[src/rtl/exynos4412_sequencer_pkg.sv]
// Shared types for the Exynos4412 CPU-board power/boot sequencer: state codes,
// registered output bundle and the tick-elapsed compare used by every timed state.
package exynos4412_sequencer_pkg;

  localparam int TICK_W = 8;
  localparam int BOOT_W = 6;

  // State codes double as the LED/debug code seen by the CPLD top.
  typedef enum logic [3:0] {
    ST_OFF      = 4'd0,
    ST_PMIC_RST = 4'd1,
    ST_PWRON    = 4'd2,
    ST_WAIT_RST = 4'd3,
    ST_STRAP    = 4'd4,
    ST_HOLD     = 4'd5,
    ST_RUN      = 4'd6,
    ST_SHUTDOWN = 4'd7,
    ST_FAULT    = 4'd8
  } seq_state_t;

  typedef struct packed {
    logic pwron;
    logic pmic_reset_n;
    logic cpu_reset_n;
    logic bank_en;
    logic strap;
  } seq_out_t;

  function automatic seq_out_t state_outputs(input seq_state_t s);
    seq_out_t o;
    o = '0;
    case (s)
      ST_PWRON:    begin o.pwron = 1'b1; o.pmic_reset_n = 1'b1; end
      ST_WAIT_RST: o.pmic_reset_n = 1'b1;
      ST_STRAP:    begin o.pmic_reset_n = 1'b1; o.bank_en = 1'b1; o.strap = 1'b1; end
      ST_HOLD:     begin o.pmic_reset_n = 1'b1; o.cpu_reset_n = 1'b1; o.bank_en = 1'b1; o.strap = 1'b1; end
      ST_RUN:      begin o.pmic_reset_n = 1'b1; o.cpu_reset_n = 1'b1; o.bank_en = 1'b1; end
      default:     o = '0;
    endcase
    return o;
  endfunction

  // States in which the board is powered and losing enable forces an orderly shutdown.
  function automatic logic in_power_path(input seq_state_t s);
    return (s >= ST_PMIC_RST) && (s <= ST_RUN);
  endfunction

  // True on the last cycle of an n-tick interval (n in 1..255).
  function automatic logic tick_elapsed(input logic tick, input logic [TICK_W-1:0] count,
                                        input int unsigned n);
    return tick && (count == TICK_W'(n - 1));
  endfunction

endpackage

[src/rtl/exynos4412_sequencer_if.sv]
// Board-side signal bundle of the CPU sequencer: async status inputs from the
// CPU/PMIC side and the registered control outputs back to them.
interface exynos4412_sequencer_if;
  import exynos4412_sequencer_pkg::*;

  logic              enable;
  logic              cpu_resetout;
  logic              wreset_req;
  logic              cpu_pmic_pwron;
  logic              cpu_pmic_reset_INV;
  logic              cpu_reset_INV;
  logic              cpu_wreset_INV;
  logic              cpu_bank_en;
  logic [BOOT_W-1:0] bootmode_drv_low;
  logic [3:0]        state;

  modport master (
    input  enable, cpu_resetout, wreset_req,
    output cpu_pmic_pwron, cpu_pmic_reset_INV, cpu_reset_INV, cpu_wreset_INV,
           cpu_bank_en, bootmode_drv_low, state
  );

  modport slave (
    output enable, cpu_resetout, wreset_req,
    input  cpu_pmic_pwron, cpu_pmic_reset_INV, cpu_reset_INV, cpu_wreset_INV,
           cpu_bank_en, bootmode_drv_low, state
  );

endinterface

[src/rtl/exynos4412_sequencer_tick_timer.sv]
// Prescaled tick timer: a down-counting prescaler pulses tick every TICK_DIV cycles
// and a saturating tick count follows; clear restarts both so N ticks = N*TICK_DIV cycles.
module exynos4412_sequencer_tick_timer #(
  parameter int unsigned TICK_DIV = 8192,
  parameter int unsigned WIDTH    = 8
) (
  input  logic             sysclk,
  input  logic             reset,
  input  logic             clear,
  output logic             tick,
  output logic [WIDTH-1:0] count
);

  localparam int unsigned PRE_W = (TICK_DIV > 1) ? $clog2(TICK_DIV) : 1;
  localparam logic [PRE_W-1:0] PRE_LOAD = PRE_W'(TICK_DIV - 1);

  logic [PRE_W-1:0] presc;

  assign tick = (presc == '0);

  always_ff @(posedge sysclk) begin
    if (reset || clear) begin
      presc <= PRE_LOAD;
      count <= '0;
    end else if (tick) begin
      presc <= PRE_LOAD;
      if (count != '1) count <= count + 1'b1;
    end else begin
      presc <= presc - 1'b1;
    end
  end

endmodule

[src/rtl/exynos4412_sequencer.sv]
// Exynos4412 CPU-board power/boot sequencer: PMIC reset/PWRON pulses, bootmode
// strapping around cold-reset release, warm reset, watchdog re-strap and shutdown.
//
//   state        | meaning
//   OFF      (0) | board unpowered, waiting for enable
//   PMIC_RST (1) | PMIC held in reset
//   PWRON    (2) | PWRON pulse to PMIC
//   WAIT_RST (3) | waiting for CPU RESETOUT, timeout -> FAULT
//   STRAP    (4) | bootmode driven, CPU still in reset
//   HOLD     (5) | CPU released, bootmode still held
//   RUN      (6) | normal operation, warm reset allowed
//   SHUTDOWN (7) | minimum off time before OFF
//   FAULT    (8) | boot timeout, parked until enable drops
module exynos4412_sequencer
  import exynos4412_sequencer_pkg::*;
#(
  parameter int unsigned       TICK_DIV       = 8192,
  parameter int unsigned       PMIC_RST_TICKS = 4,
  parameter int unsigned       PWRON_TICKS    = 250,
  parameter int unsigned       BOOT_TMO_TICKS = 255,
  parameter int unsigned       STRAP_TICKS    = 2,
  parameter int unsigned       HOLD_TICKS     = 2,
  parameter int unsigned       WRESET_TICKS   = 2,
  parameter int unsigned       OFF_TICKS      = 50,
  parameter logic [BOOT_W-1:0] BOOTMODE       = 6'b000101
) (
  input logic                     sysclk,
  input logic                     reset,
  exynos4412_sequencer_if.master  io
);

  logic en_s1, en_s2, ro_s1, ro_s2, wr_s1, wr_s2, wr_s3;
  logic wr_edge;

  seq_state_t state_q, state_nxt;
  seq_out_t   out_q, out_nxt;

  logic              st_clear, st_tick;
  logic [TICK_W-1:0] st_count;
  logic              wr_active, wr_active_nxt, wr_clear, wr_tick;
  logic [TICK_W-1:0] wr_count;

  always_ff @(posedge sysclk) begin
    if (reset) begin
      {en_s1, en_s2, ro_s1, ro_s2, wr_s1, wr_s2, wr_s3} <= '0;
    end else begin
      en_s1 <= io.enable;
      en_s2 <= en_s1;
      ro_s1 <= io.cpu_resetout;
      ro_s2 <= ro_s1;
      wr_s1 <= io.wreset_req;
      wr_s2 <= wr_s1;
      wr_s3 <= wr_s2;
    end
  end

  assign wr_edge = wr_s2 & ~wr_s3;

  // Timers restart on every state entry; the warm-reset timer idles cleared.
  assign st_clear = (state_nxt != state_q);
  assign wr_clear = ~wr_active;

  exynos4412_sequencer_tick_timer #(.TICK_DIV(TICK_DIV), .WIDTH(TICK_W)) u_state_timer (
    .sysclk (sysclk),
    .reset  (reset),
    .clear  (st_clear),
    .tick   (st_tick),
    .count  (st_count)
  );

  exynos4412_sequencer_tick_timer #(.TICK_DIV(TICK_DIV), .WIDTH(TICK_W)) u_wreset_timer (
    .sysclk (sysclk),
    .reset  (reset),
    .clear  (wr_clear),
    .tick   (wr_tick),
    .count  (wr_count)
  );

  always_ff @(posedge sysclk) begin
    if (reset) begin
      state_q   <= ST_OFF;
      out_q     <= state_outputs(ST_OFF);
      wr_active <= 1'b0;
    end else begin
      state_q   <= state_nxt;
      out_q     <= out_nxt;
      wr_active <= wr_active_nxt;
    end
  end

  always_comb begin
    state_nxt = state_q;
    case (state_q)
      ST_OFF:      if (en_s2) state_nxt = ST_PMIC_RST;
      ST_PMIC_RST: if (tick_elapsed(st_tick, st_count, PMIC_RST_TICKS)) state_nxt = ST_PWRON;
      ST_PWRON:    if (tick_elapsed(st_tick, st_count, PWRON_TICKS)) state_nxt = ST_WAIT_RST;
      ST_WAIT_RST: begin
        if (ro_s2) state_nxt = ST_STRAP;
        else if (tick_elapsed(st_tick, st_count, BOOT_TMO_TICKS)) state_nxt = ST_FAULT;
      end
      ST_STRAP:    if (tick_elapsed(st_tick, st_count, STRAP_TICKS)) state_nxt = ST_HOLD;
      ST_HOLD:     if (tick_elapsed(st_tick, st_count, HOLD_TICKS)) state_nxt = ST_RUN;
      ST_RUN:      if (!ro_s2) state_nxt = ST_STRAP;
      ST_SHUTDOWN: if (tick_elapsed(st_tick, st_count, OFF_TICKS)) state_nxt = ST_OFF;
      ST_FAULT:    if (!en_s2) state_nxt = ST_OFF;
      default:     state_nxt = ST_SHUTDOWN;
    endcase
    if (in_power_path(state_q) && !en_s2) state_nxt = ST_SHUTDOWN;
  end

  // Outputs decode the next state so they land on the same edge as the state register.
  always_comb begin
    out_nxt       = state_outputs(state_nxt);
    wr_active_nxt = wr_active;
    if (state_nxt != ST_RUN) begin
      wr_active_nxt = 1'b0;
    end else if (wr_active) begin
      if (tick_elapsed(wr_tick, wr_count, WRESET_TICKS)) wr_active_nxt = 1'b0;
    end else if ((state_q == ST_RUN) && wr_edge) begin
      wr_active_nxt = 1'b1;
    end
  end

  assign io.cpu_pmic_pwron     = out_q.pwron;
  assign io.cpu_pmic_reset_INV = out_q.pmic_reset_n;
  assign io.cpu_reset_INV      = out_q.cpu_reset_n;
  assign io.cpu_bank_en        = out_q.bank_en;
  assign io.cpu_wreset_INV     = ~wr_active;
  assign io.bootmode_drv_low   = out_q.strap ? ~BOOTMODE : '0;
  assign io.state              = state_q;

endmodule

[src/flat_wrapper.sv]
// flat-port wrapper written by rule: the top's interface ports become plain ports
module exynos4412_sequencer_flat import exynos4412_sequencer_pkg::*;
#(
  parameter int unsigned       TICK_DIV       = 8192,
  parameter int unsigned       PMIC_RST_TICKS = 4,
  parameter int unsigned       PWRON_TICKS    = 250,
  parameter int unsigned       BOOT_TMO_TICKS = 255,
  parameter int unsigned       STRAP_TICKS    = 2,
  parameter int unsigned       HOLD_TICKS     = 2,
  parameter int unsigned       WRESET_TICKS   = 2,
  parameter int unsigned       OFF_TICKS      = 50,
  parameter logic [BOOT_W-1:0] BOOTMODE       = 6'b000101
)
  (sysclk, reset, io_enable, io_cpu_resetout, io_wreset_req, io_cpu_pmic_pwron, io_cpu_pmic_reset_INV, io_cpu_reset_INV, io_cpu_wreset_INV, io_cpu_bank_en, io_bootmode_drv_low, io_state);
  exynos4412_sequencer_if io_i ();
  input logic sysclk;
  input logic reset;
  input wire logic [$bits(io_i.enable)-1:0] io_enable;
  input wire logic [$bits(io_i.cpu_resetout)-1:0] io_cpu_resetout;
  input wire logic [$bits(io_i.wreset_req)-1:0] io_wreset_req;
  output wire logic [$bits(io_i.cpu_pmic_pwron)-1:0] io_cpu_pmic_pwron;
  output wire logic [$bits(io_i.cpu_pmic_reset_INV)-1:0] io_cpu_pmic_reset_INV;
  output wire logic [$bits(io_i.cpu_reset_INV)-1:0] io_cpu_reset_INV;
  output wire logic [$bits(io_i.cpu_wreset_INV)-1:0] io_cpu_wreset_INV;
  output wire logic [$bits(io_i.cpu_bank_en)-1:0] io_cpu_bank_en;
  output wire logic [$bits(io_i.bootmode_drv_low)-1:0] io_bootmode_drv_low;
  output wire logic [$bits(io_i.state)-1:0] io_state;
  assign io_i.enable = io_enable;
  assign io_i.cpu_resetout = io_cpu_resetout;
  assign io_i.wreset_req = io_wreset_req;
  assign io_cpu_pmic_pwron = io_i.cpu_pmic_pwron;
  assign io_cpu_pmic_reset_INV = io_i.cpu_pmic_reset_INV;
  assign io_cpu_reset_INV = io_i.cpu_reset_INV;
  assign io_cpu_wreset_INV = io_i.cpu_wreset_INV;
  assign io_cpu_bank_en = io_i.cpu_bank_en;
  assign io_bootmode_drv_low = io_i.bootmode_drv_low;
  assign io_state = io_i.state;
  exynos4412_sequencer #(.TICK_DIV(TICK_DIV), .PMIC_RST_TICKS(PMIC_RST_TICKS), .PWRON_TICKS(PWRON_TICKS), .BOOT_TMO_TICKS(BOOT_TMO_TICKS), .STRAP_TICKS(STRAP_TICKS), .HOLD_TICKS(HOLD_TICKS), .WRESET_TICKS(WRESET_TICKS), .OFF_TICKS(OFF_TICKS), .BOOTMODE(BOOTMODE)) u_core (.sysclk(sysclk), .reset(reset), .io(io_i));
endmodule
[config.mk]
export PLATFORM = asap7
export DESIGN_NAME = exynos4412_sequencer_flat
export DESIGN_NICKNAME = d
export VERILOG_FILES = /design/src/rtl/exynos4412_sequencer_pkg.sv /design/src/rtl/exynos4412_sequencer_if.sv /design/src/rtl/exynos4412_sequencer_tick_timer.sv /design/src/rtl/exynos4412_sequencer.sv /design/src/flat_wrapper.sv
export SDC_FILE = /design/constraint.sdc
export NUM_CORES = 1
export LEC_CHECK = 0
export BUFFER_PORTS_ARGS = -buffer_cell BUFx2_ASAP7_75t_R
export CELL_PAD_IN_SITES_DETAIL_PLACEMENT = 1
export CELL_PAD_IN_SITES_GLOBAL_PLACEMENT = 1
export CORE_ASPECT_RATIO = 1.2
export CORE_MARGIN = 1.2
export CORE_UTILIZATION = 40
export CORNER = TC
export CTS_BUF_LIST = BUFx8_ASAP7_75t_R
export DETAILED_ROUTE_END_ITERATION = 10
export PLACE_DENSITY_LB_ADDON = 0.1
export SLEW_MARGIN = 40
export SYNTH_ARGS = -nofsm -noshare
export SYNTH_HDL_FRONTEND = slang
export SYNTH_SLANG_ARGS = --single-unit
export TNS_END_PERCENT = 30
[constraint.sdc]
# times in ps, capacitances in fF
create_clock -name sysclk -period 465 [get_ports sysclk]
set_clock_uncertainty 5 [all_clocks]
set_input_delay 23.25 -clock sysclk [delete_from_list [all_inputs] [get_ports sysclk]]
set_output_delay 23.25 -clock sysclk [all_outputs]
set_load 1 [all_outputs]
# Yosys cells after proc, flatten, opt, wreduce, memory -nomap -nowiden
# Index checks and enable logic that the tools add are counted.
# Widths: inputs -> output; s select.
[totals] register_bits=59 input_bits=5 out_inout_bits=15 word_cells=95
[classes] add_sub_neg=4 magnitude_cmp=2 n_eq_ne=23 mux=21 bitwise=3 reduce_logical=24
[ops] cell="$mux 4" count=11
[ops] cell="$pmux 4 s9" count=1
[ops] cell="$eq 4x3->1 const B" count=7
[ops] cell="$logic_not 13->1" count=2
[ops] cell="$sub 13x1->13 const B" count=2
[ops] cell="$add 8x1->8 const B" count=2
[ops] cell="$eq 4x2->1 const B" count=4
[ops] cell="$eq 8x1->1 const B" count=2
[ops] cell="$eq 8x8->1 const B" count=2
[ops] cell="$ne 8x8->1 const B" count=2
[ops] cell="$reduce_or 2->1" count=5
[ops] cell="$logic_and 1x1->1" count=9
[ops] cell="$eq 8x2->1 const B" count=1
[ops] cell="$eq 8x6->1 const B" count=1
[ops] cell="$mux 1" count=8
[ops] cell="$mux 6" count=1
[ops] cell="$reduce_or 5->1" count=1
[ops] cell="$eq 4x1->1 const B" count=1
[ops] cell="$eq 4x4->1 const B" count=1
[ops] cell="$ge 4x1->1 const B" count=1
[ops] cell="$le 4x3->1 const B" count=1
[ops] cell="$logic_not 4->1" count=1
[ops] cell="$ne 4x3->1 const B" count=1
[ops] cell="$ne 4x4->1" count=1
[ops] cell="other kinds (6)" count=9

# Depth between registers and ports, before layout
# Gate-level depths: netlist (run 1).
[depth] ltp_word=9 mapped_depth=10 mapped_depth_nobuf=7

# By module
# A second synthesis (run 1) with hierarchy kept.
[unflattened] cells_unflattened=355 hier_area_um2=46.918
[modules_own_cells] mod="exynos4412_sequencer_tick_timer" n_inst=2 cells_each=112 area_per_inst_um2=15.732 seq_area_each_um2=6.124
[modules_own_cells] mod="exynos4412_sequencer" n_inst=1 cells_each=131 area_per_inst_um2=15.455 seq_area_each_um2=4.957

# Worst setup path before layout (run 1)
# Ideal clock, no wire load.
[synth_path] path_kind="register to register" start="register u_core.u_state_timer.count[4]" end="register u_core.u_state_timer.presc[4]" setup_time_ps=7.1 t_arrival_ps=394.0 required_ps=452.9 setup_slack_ps=58.9 path_stages_with_launch=10 n_path_buf=2 period_less_slack_ps=406.1 path_cell_list="DFFHQNx1 -> OR5x1 -> OR4x1 -> OR5x1 -> OA211x2 -> OA211x2 -> BUFx6f -> XNOR2x1 -> BUFx6f -> OR4x2"
[synth_between] elab_chain_len=9 word_cells_on_any_way=22 cone_classes="eq/ne: 6; mux: 9; reduce/logical: 7"
[synth_rtl] item="from (decl)" line_no="exynos4412_sequencer_tick_timer.sv:11" source="output logic [WIDTH-1:0] count"
[synth_rtl] item="from (signal assigned)" line_no="exynos4412_sequencer_tick_timer.sv:27" source="if (count != '1) count <= count + 1'b1;"
[synth_rtl] item="$eq 8x8->1" line_no="exynos4412_sequencer_pkg.sv:51" source="return tick && (count == TICK_W'(n - 1));"
[synth_rtl] item="$logic_and 1x1->1" line_no="exynos4412_sequencer_pkg.sv:51"
[synth_rtl] item="$mux 4" line_no="exynos4412_sequencer.sv:99" source="else if (tick_elapsed(st_tick, st_count, BOOT_TMO_TICKS)) state_nxt = ST_FAULT;"
[synth_rtl] item="$mux 4" line_no="exynos4412_sequencer.sv:98" source="if (ro_s2) state_nxt = ST_STRAP;"
[synth_rtl] item="$pmux 4 s9 *" line_no="exynos4412_sequencer.sv:93" source="case (state_q)"
[synth_rtl] item="$mux 4 *" line_no="exynos4412_sequencer.sv:108" source="if (in_power_path(state_q) && !en_s2) state_nxt = ST_SHUTDOWN;"
[synth_rtl] item="$ne 4x4->1 *" line_no="exynos4412_sequencer.sv:60" source="assign st_clear = (state_nxt != state_q);"
[synth_rtl] item="$logic_or 1x1->1 *" line_no="exynos4412_sequencer_tick_timer.sv:22" source="if (reset || clear) begin"
[synth_rtl] item="$reduce_or 2->1 (no line) *"
[synth_rtl] item="to (signal assigned)" line_no="exynos4412_sequencer_tick_timer.sv:29" source="presc <= presc - 1'b1;"
[synth_rtl] item="to (decl)" line_no="exynos4412_sequencer_tick_timer.sv:17" source="logic [PRE_W-1:0] presc;"
# Every way passes the cells marked *; elsewhere a longest branch is shown, timed or not.
# A chain may end at the register's enable or synchronous reset.

# Final worst setup path (run 1)
[layout_path] start="register u_core.u_state_timer.count[4]" end="register u_core.u_state_timer.presc[8]"
# Same word-level chain as after synthesis.

==> results of run 1 <==
-- worst max-delay path: cells and delay by family (launching register included) --
family | cells | cell delay, ps
AND/OR/NAND/NOR | 4 | 201
AO/OA/AOI/OAI | 2 | 89
flip-flops | 1 | 71
XOR/XNOR | 1 | 54
-- logic make-up (layout without fill, tap and decap cells) --
family	count (synthesis)	after routing	share of synthesized area, %
AOI/OAI and AO/OA	23	23	6.23
xor gates and xnor gates	38	38	14.4
buffers and inverters	38	63	5.85
DFF	59	59	40.6
other	1	2	0.103
and+or+nand+nor	142	142	32.8
-- registers in the layout (all words and copies together) (netlist names), 4 cells and up --
register	count
u_core.u_state_timer.presc	13
u_core.u_state_timer.count	8
u_core.u_wreset_timer.presc	13
u_core.u_wreset_timer.count	8
u_core.io.state	4
-- worst max-delay path by stage --
stage               cells past startpoint  slack [ps]                            end
floorplan                               9          59  u_core.u_state_timer.presc[4]
global placement                        7          44  u_core.u_state_timer.presc[7]
detailed placement                      7          41  u_core.u_state_timer.presc[4]
CTS                                     7          35  u_core.u_state_timer.presc[4]
global route                            7          28  u_core.u_state_timer.presc[8]
finish                                  7          35  u_core.u_state_timer.presc[8]
-- cell type report --
class	instances	area, µm²	area share, %
clock buffer	9	1.57	3.34
sequential	59	17.2	36.5
tie	2	0.0875	0.185
timing repair buffer	26	1.92	4.08
multi-input combinational	203	22.6	48.0
clock inverter	7	0.423	0.896
inverter	21	0.948	2.01
tap	82	2.39	5.07
-- report_power, final --
part / switching (µW) / total [µW] / internal [µW]
clock: 59.4 / 129 / 69.5
combinational: 38.2 / 64.1 / 25.8
sequential: 5.67 / 165 / 159
-- layer usage --
layer	part of all wire [%]	wire, µm
M2	40	287
M3	53	376
M4	3.5	25
M5	3.4	24
M6	0	0
M7	0	0
-- cell usage in the layout (no fill, tap or decap), types with 5 or more instances in the layout --
| cell | instances |
|---|---|
| AND5x1 | 9 |
| NAND2x1 | 7 |
| OA21x2 | 5 |
| OA211x2 | 5 |
| NOR2x1 | 14 |
| OAI21x1 | 6 |
| OR4x1 | 14 |
| BUFx2 | 24 |
| AND3x1 | 19 |
| BUFx8 | 9 |
| OR3x1 | 20 |
| INVx2 | 6 |
| XOR2x2 | 7 |
| AND2x2 | 21 |
| NAND3x1 | 5 |
| OR2x2 | 5 |
| XNOR2x2 | 30 |
| DFFHQNx1 | 59 |
| AND4x1 | 18 |
| INVx1 | 20 |
-- metrics by stage --
step                      hold slack (ps)  utilization [%]  std cells  area [µm²]  setup WS, ps
after floorplan                      24.3                -        302        42.4          58.9
after global placement               40.9             43.2        386        44.7          44.3
after detailed placement             41.2             43.2        386        44.7          40.8
after CTS                           0.196             45.6        408        47.1          34.8
after global routing                 9.90             45.6        409        47.2          27.8
final                                9.30             45.6        409        47.2          34.9
-- what timing repair did --
action / in CTS / in global routing
endpoints found under the hold margin: 9 / 1
setup buffers: 0 / 0
hold buffers: 6 / 1
==> flow_metrics.env, run 1 <==
export IMPL_grt_pass1_vias=2631
export IMPL_hp_class="in -> reg"
export IMPL_htreeDepth=3
export IMPL_status="completed"
export IMPL_vdd_drop_max_mv=1.94
export IMPL_slew_headroom_pct=65.9
export IMPL_ys_warnings_count=1
export IMPL_cp_arrival_ps=470
export IMPL_r2r_cells=7
export IMPL_synth_common_cells="DFFHQNx1, XNOR2x2, AND2x2, OR3x1"
export IMPL_ys_seq_area_share_pct=40.6
export IMPL_fin_crit_sh_pct=92.5
export IMPL_synthArstFlopShare_pct=0
export IMPL_port_buffer_count=17
export IMPL_vias=2674
export IMPL_max_stage_delay_ps=71
export IMPL_syn_avg_cell_area_um2=0.141
export IMPL_gr_total_overflow=0
export IMPL_slowest_stage="DFFHQNx1"
export IMPL_max_clock_path_buffers=2
export IMPL_hold_viol_final=0
export IMPL_finalNetCount=327
export IMPL_layout_drive_gt1_share_pct=37.0
export IMPL_ys_types=32
export IMPL_end_kind="flop"
export IMPL_yosysMostFrequentCell="DFFHQNx1"
export IMPL_min_period_ps=430
export IMPL_die_area_um2=161
export IMPL_cts_tree="built"
export IMPL_rows=41
export IMPL_via_per_inst=6.54
export IMPL_cts_resized=0
export IMPL_clkSinkCount=59
export IMPL_cp_cell_sequence="OR5x1 > OR4x1 > OR5x1 > OA211x2 > OA211x2 > XNOR2x1 > OR4x2"
export IMPL_rsz0062_at_grt="false"
export IMPL_synthCells=301
export IMPL_drt_iter0_drc=78
export IMPL_coreArea_um2=103
export IMPL_fmax_mhz=2330
export IMPL_dp_hpwl_um=506
export IMPL_die_w_um=11.8
export IMPL_crit_fanout=13
export IMPL_synth_top_area_share_pct=40.6
export IMPL_crit_start="u_core.u_state_timer.count[4]"
export IMPL_routed_wl_um=713
export IMPL_gp_congestion=0.537
export IMPL_finalPower_uw=358
export IMPL_crit_path_start_kind="flop"
export IMPL_p_leak_uw=0.0410
export IMPL_worst_slew_pin_slew_ps=109
export IMPL_first_pass_iters=2
export IMPL_busiest_layer="M3"
export IMPL_n_antenna_cell=0
export IMPL_r2r_start="u_core.u_state_timer.count[4]"
export IMPL_grt_max_degree=14
export IMPL_grt_m4_usage_pct=1.60
export IMPL_drv_cap=0
export IMPL_r2r_slack_ps=35
export IMPL_grtUsagem3_pct=12.4
export IMPL_numCtsBuffers=9
export IMPL_drcViolationCount=0
export IMPL_synth_cell_area_um2=42.4
export IMPL_grt_pass1_wl_mm=1.19
export IMPL_wl_per_cell_um=1.74
export IMPL_synth_top_area_cell="DFFHQNx1"
export IMPL_synthFlopType="DFFHQNx1"
export IMPL_root_buffer="BUFx8"
export IMPL_r2r_end="u_core.u_state_timer.presc[8]"
export IMPL_drv_slew=0
export IMPL_cp_required_ps=505
export IMPL_setup_viol=0
export IMPL_ios=20
export IMPL_synth_seq_cells=59
export IMPL_grt_util_m2_pct=11.8
export IMPL_crit_type="reg -> reg"
export IMPL_insertion_delay_ps=54
export IMPL_power_density_nw_per_um2=7580
export IMPL_gr_usage_all_layers_pct=5.82
export IMPL_clk_pin_slew_worst_paths_ps=14
export IMPL_min_path_cells=3
export IMPL_whs_endpoint="u_core.en_s2"
export IMPL_fp_dieH_um=13.7
export IMPL_synthTopCellsByArea="DFFHQNx1, XNOR2x2, AND2x2, AND4x1, OR3x1"
export IMPL_drt_antenna_violating_nets=0
export IMPL_setup_tns_ps=0
export IMPL_fillCellCount=660
export IMPL_syn_to_final_growth_pct=11.4
export IMPL_start_util_pct=41.0
export IMPL_min_from="reset"
No activity file was read; power rests on OpenSTA's default activity.
==> inputs of run 2 (changes only) <==
Settings changed: CORE_UTILIZATION 40 to 47, PLACE_DENSITY set to 0.79, PLACE_DENSITY_LB_ADDON 0.1 to unset.
==> run 2 against run 1 <==
Worst hold slack got worse by 6.5 ps. Worst setup slack improved by 1.7 ps. Sequential share of layout area increased by 0.24 points. Wire length decreased by 3.2%. Sequential cell count unchanged. Clock power increased by 5%. Combinational power decreased by 3%. Global-route usage increased by 0.59 points. Critical path type unchanged. Register-to-register slack improved by 2 ps.
==> flow_metrics.env, run 2 (synthesized netlist as in run 1, its figures left out) <==
export IMPL_status="completed"
export IMPL_clk_pin_slew_worst_paths_ps=13
export IMPL_slew_headroom_pct=68.9
export IMPL_cp_arrival_ps=468
export IMPL_whs_endpoint="u_core.wr_s1"
export IMPL_drv_slew=0
export IMPL_power_density_nw_per_um2=7740
export IMPL_wl_per_cell_um=1.74
export IMPL_gp_congestion=0.553
export IMPL_grt_max_degree=14
export IMPL_finalPower_uw=363
export IMPL_p_leak_uw=0.0411
export IMPL_numCtsBuffers=9
export IMPL_postLayoutCellArea_um2=46.9
export IMPL_fillCellCount=570
export IMPL_cp_required_ps=505
export IMPL_crit_type="reg -> reg"
export IMPL_dp_hpwl_um=506
export IMPL_die_area_um2=142
export IMPL_multi_input_area_um2=22.6
export IMPL_drv_cap=0
export IMPL_end_kind="flop"
export IMPL_worst_slew_pin_slew_ps=99.4
export IMPL_n_antenna_cell=0
export IMPL_place_worst_setup_slack_ps=42.5
export IMPL_r2r_cells=7
export IMPL_cts_setup_buffers=0
export IMPL_cts_tree="built"
export IMPL_postCtsHoldBufs=4
export IMPL_hold_slack_ps=2.79
export IMPL_drt_antenna_violating_nets=0
export IMPL_hold_viol_final=0
export IMPL_setup_viol=0
export IMPL_min_from="io_wreset_req"
export IMPL_grt_pass1_wl_mm=1.18
export IMPL_gr_usage_all_layers_pct=6.41
export IMPL_ios=20
export IMPL_fin_crit_sh_pct=92.1
export IMPL_rsz0062_at_grt="false"
export IMPL_crit_fanout=13
export IMPL_routed_wl_um=690
export IMPL_seqCellArea_um2=17.2
export IMPL_crit_path_start_kind="flop"
export IMPL_final_cell_mix="DFFHQNx1, XNOR2x2, INVx1, AND2x2, BUFx2"
export IMPL_layout_drive_gt1_share_pct=35.9
export IMPL_dpl_cell_area_um2=44.5
export IMPL_r2r_start="u_core.u_state_timer.count[4]"
export IMPL_finalNetCount=324
export IMPL_port_buffer_count=17
export IMPL_vdd_drop_max_mv=1.99
export IMPL_r2r_end="u_core.u_state_timer.presc[7]"
export IMPL_rows=37
export IMPL_first_pass_iters=4
export IMPL_coreArea_um2=85.8
export IMPL_m3_length_um=367
export IMPL_max_clock_path_buffers=2
export IMPL_via_per_inst=6.70
export IMPL_worst_slack_ps=36.6
export IMPL_fmax_mhz=2330
export IMPL_setup_tns_ps=0
export IMPL_r2r_slack_ps=37
export IMPL_drcViolationCount=0
export IMPL_cts_resized=0
export IMPL_gr_total_overflow=0
export IMPL_wl_m2_um=269
export IMPL_syn_to_final_growth_pct=10.7
export IMPL_m4_length_um=27
export IMPL_vias=2658
export IMPL_die_w_um=11.1
export IMPL_htreeDepth=3
export IMPL_root_buffer="BUFx8"
export IMPL_min_period_ps=428
export IMPL_grt_pass1_vias=2647
export IMPL_insertion_delay_ps=52
export IMPL_min_path_cells=3
export IMPL_drt_iter0_drc=53
export IMPL_fp_dieH_um=12.8
export IMPL_reg_largest_list="u_core.u_state_timer.presc: 13 flops, u_core.u_wreset_timer.presc: 13 flops"
export IMPL_final_common_cell="DFFHQNx1"
export IMPL_start_util_pct=49.4
export IMPL_clkSinkCount=59
export IMPL_hp_class="in -> reg"
-- run 2: how the worst max path moves through the flow --
| stage | from | to | slack [ps] | cells after the start |
|---|---|---|---|---|
| final | u_core.u_state_timer.count[4] | u_core.u_state_timer.presc[7] | 37 | 7 |
| after global routing | u_core.u_state_timer.count[4] | u_core.u_state_timer.presc[7] | 28 | 7 |
| after CTS | u_core.u_state_timer.count[4] | u_core.u_state_timer.presc[7] | 39 | 7 |
| after detailed placement | u_core.u_state_timer.count[4] | u_core.u_state_timer.presc[8] | 43 | 7 |
| after global placement | u_core.u_state_timer.count[4] | u_core.u_state_timer.presc[7] | 48 | 7 |
| after floorplan | u_core.u_state_timer.count[4] | u_core.u_state_timer.presc[4] | 59 | 9 |
-- run 2: power by group --
group | internal [µW] | switching [µW] | total, µW
sequential | 159 | 5.72 | 165
clock | 81.8 | 53.9 | 136
combinational | 25.5 | 36.8 | 62.4
total | 267 | 96.5 | 363
-- run 2: worst max-delay path: stages (launching register included) --
cell	delay (ps)
DFFHQNx1	70
OR5x1	60
OR4x1	41
OR5x1	46
OA211x2	38
OA211x2	51
XNOR2x1	53
OR4x2	55
-- run 2: layer usage --
layer	up-vias	share of wire [%]	track usage [%]
M1	1088	-	-
M2	1461	39	12.8
M3	82	53	13.9
M4	27	3.9	1.47
M5	0	3.6	2.93
M6	0	0	0
M7	-	0	0
-- run 2: through the flow --
step | instances | utilization (%)
after CTS | 397 | 54.7
final | 397 | 54.7
after floorplan | 302 | -
after detailed placement | 378 | 51.8
after global placement | 378 | 51.8
after global routing | 397 | 54.7
-- run 2: final cells by class --
class                   instances  share of cell area, %
well taps                      74                   4.60
repair buffers                 23                   3.64
inverters                      21                   2.02
multi-input cells             203                   48.3
clock buffers                  11                   4.10
clock inverters                 4                  0.466
tie cells                       2                  0.187
flip-flops and latches         59                   36.7
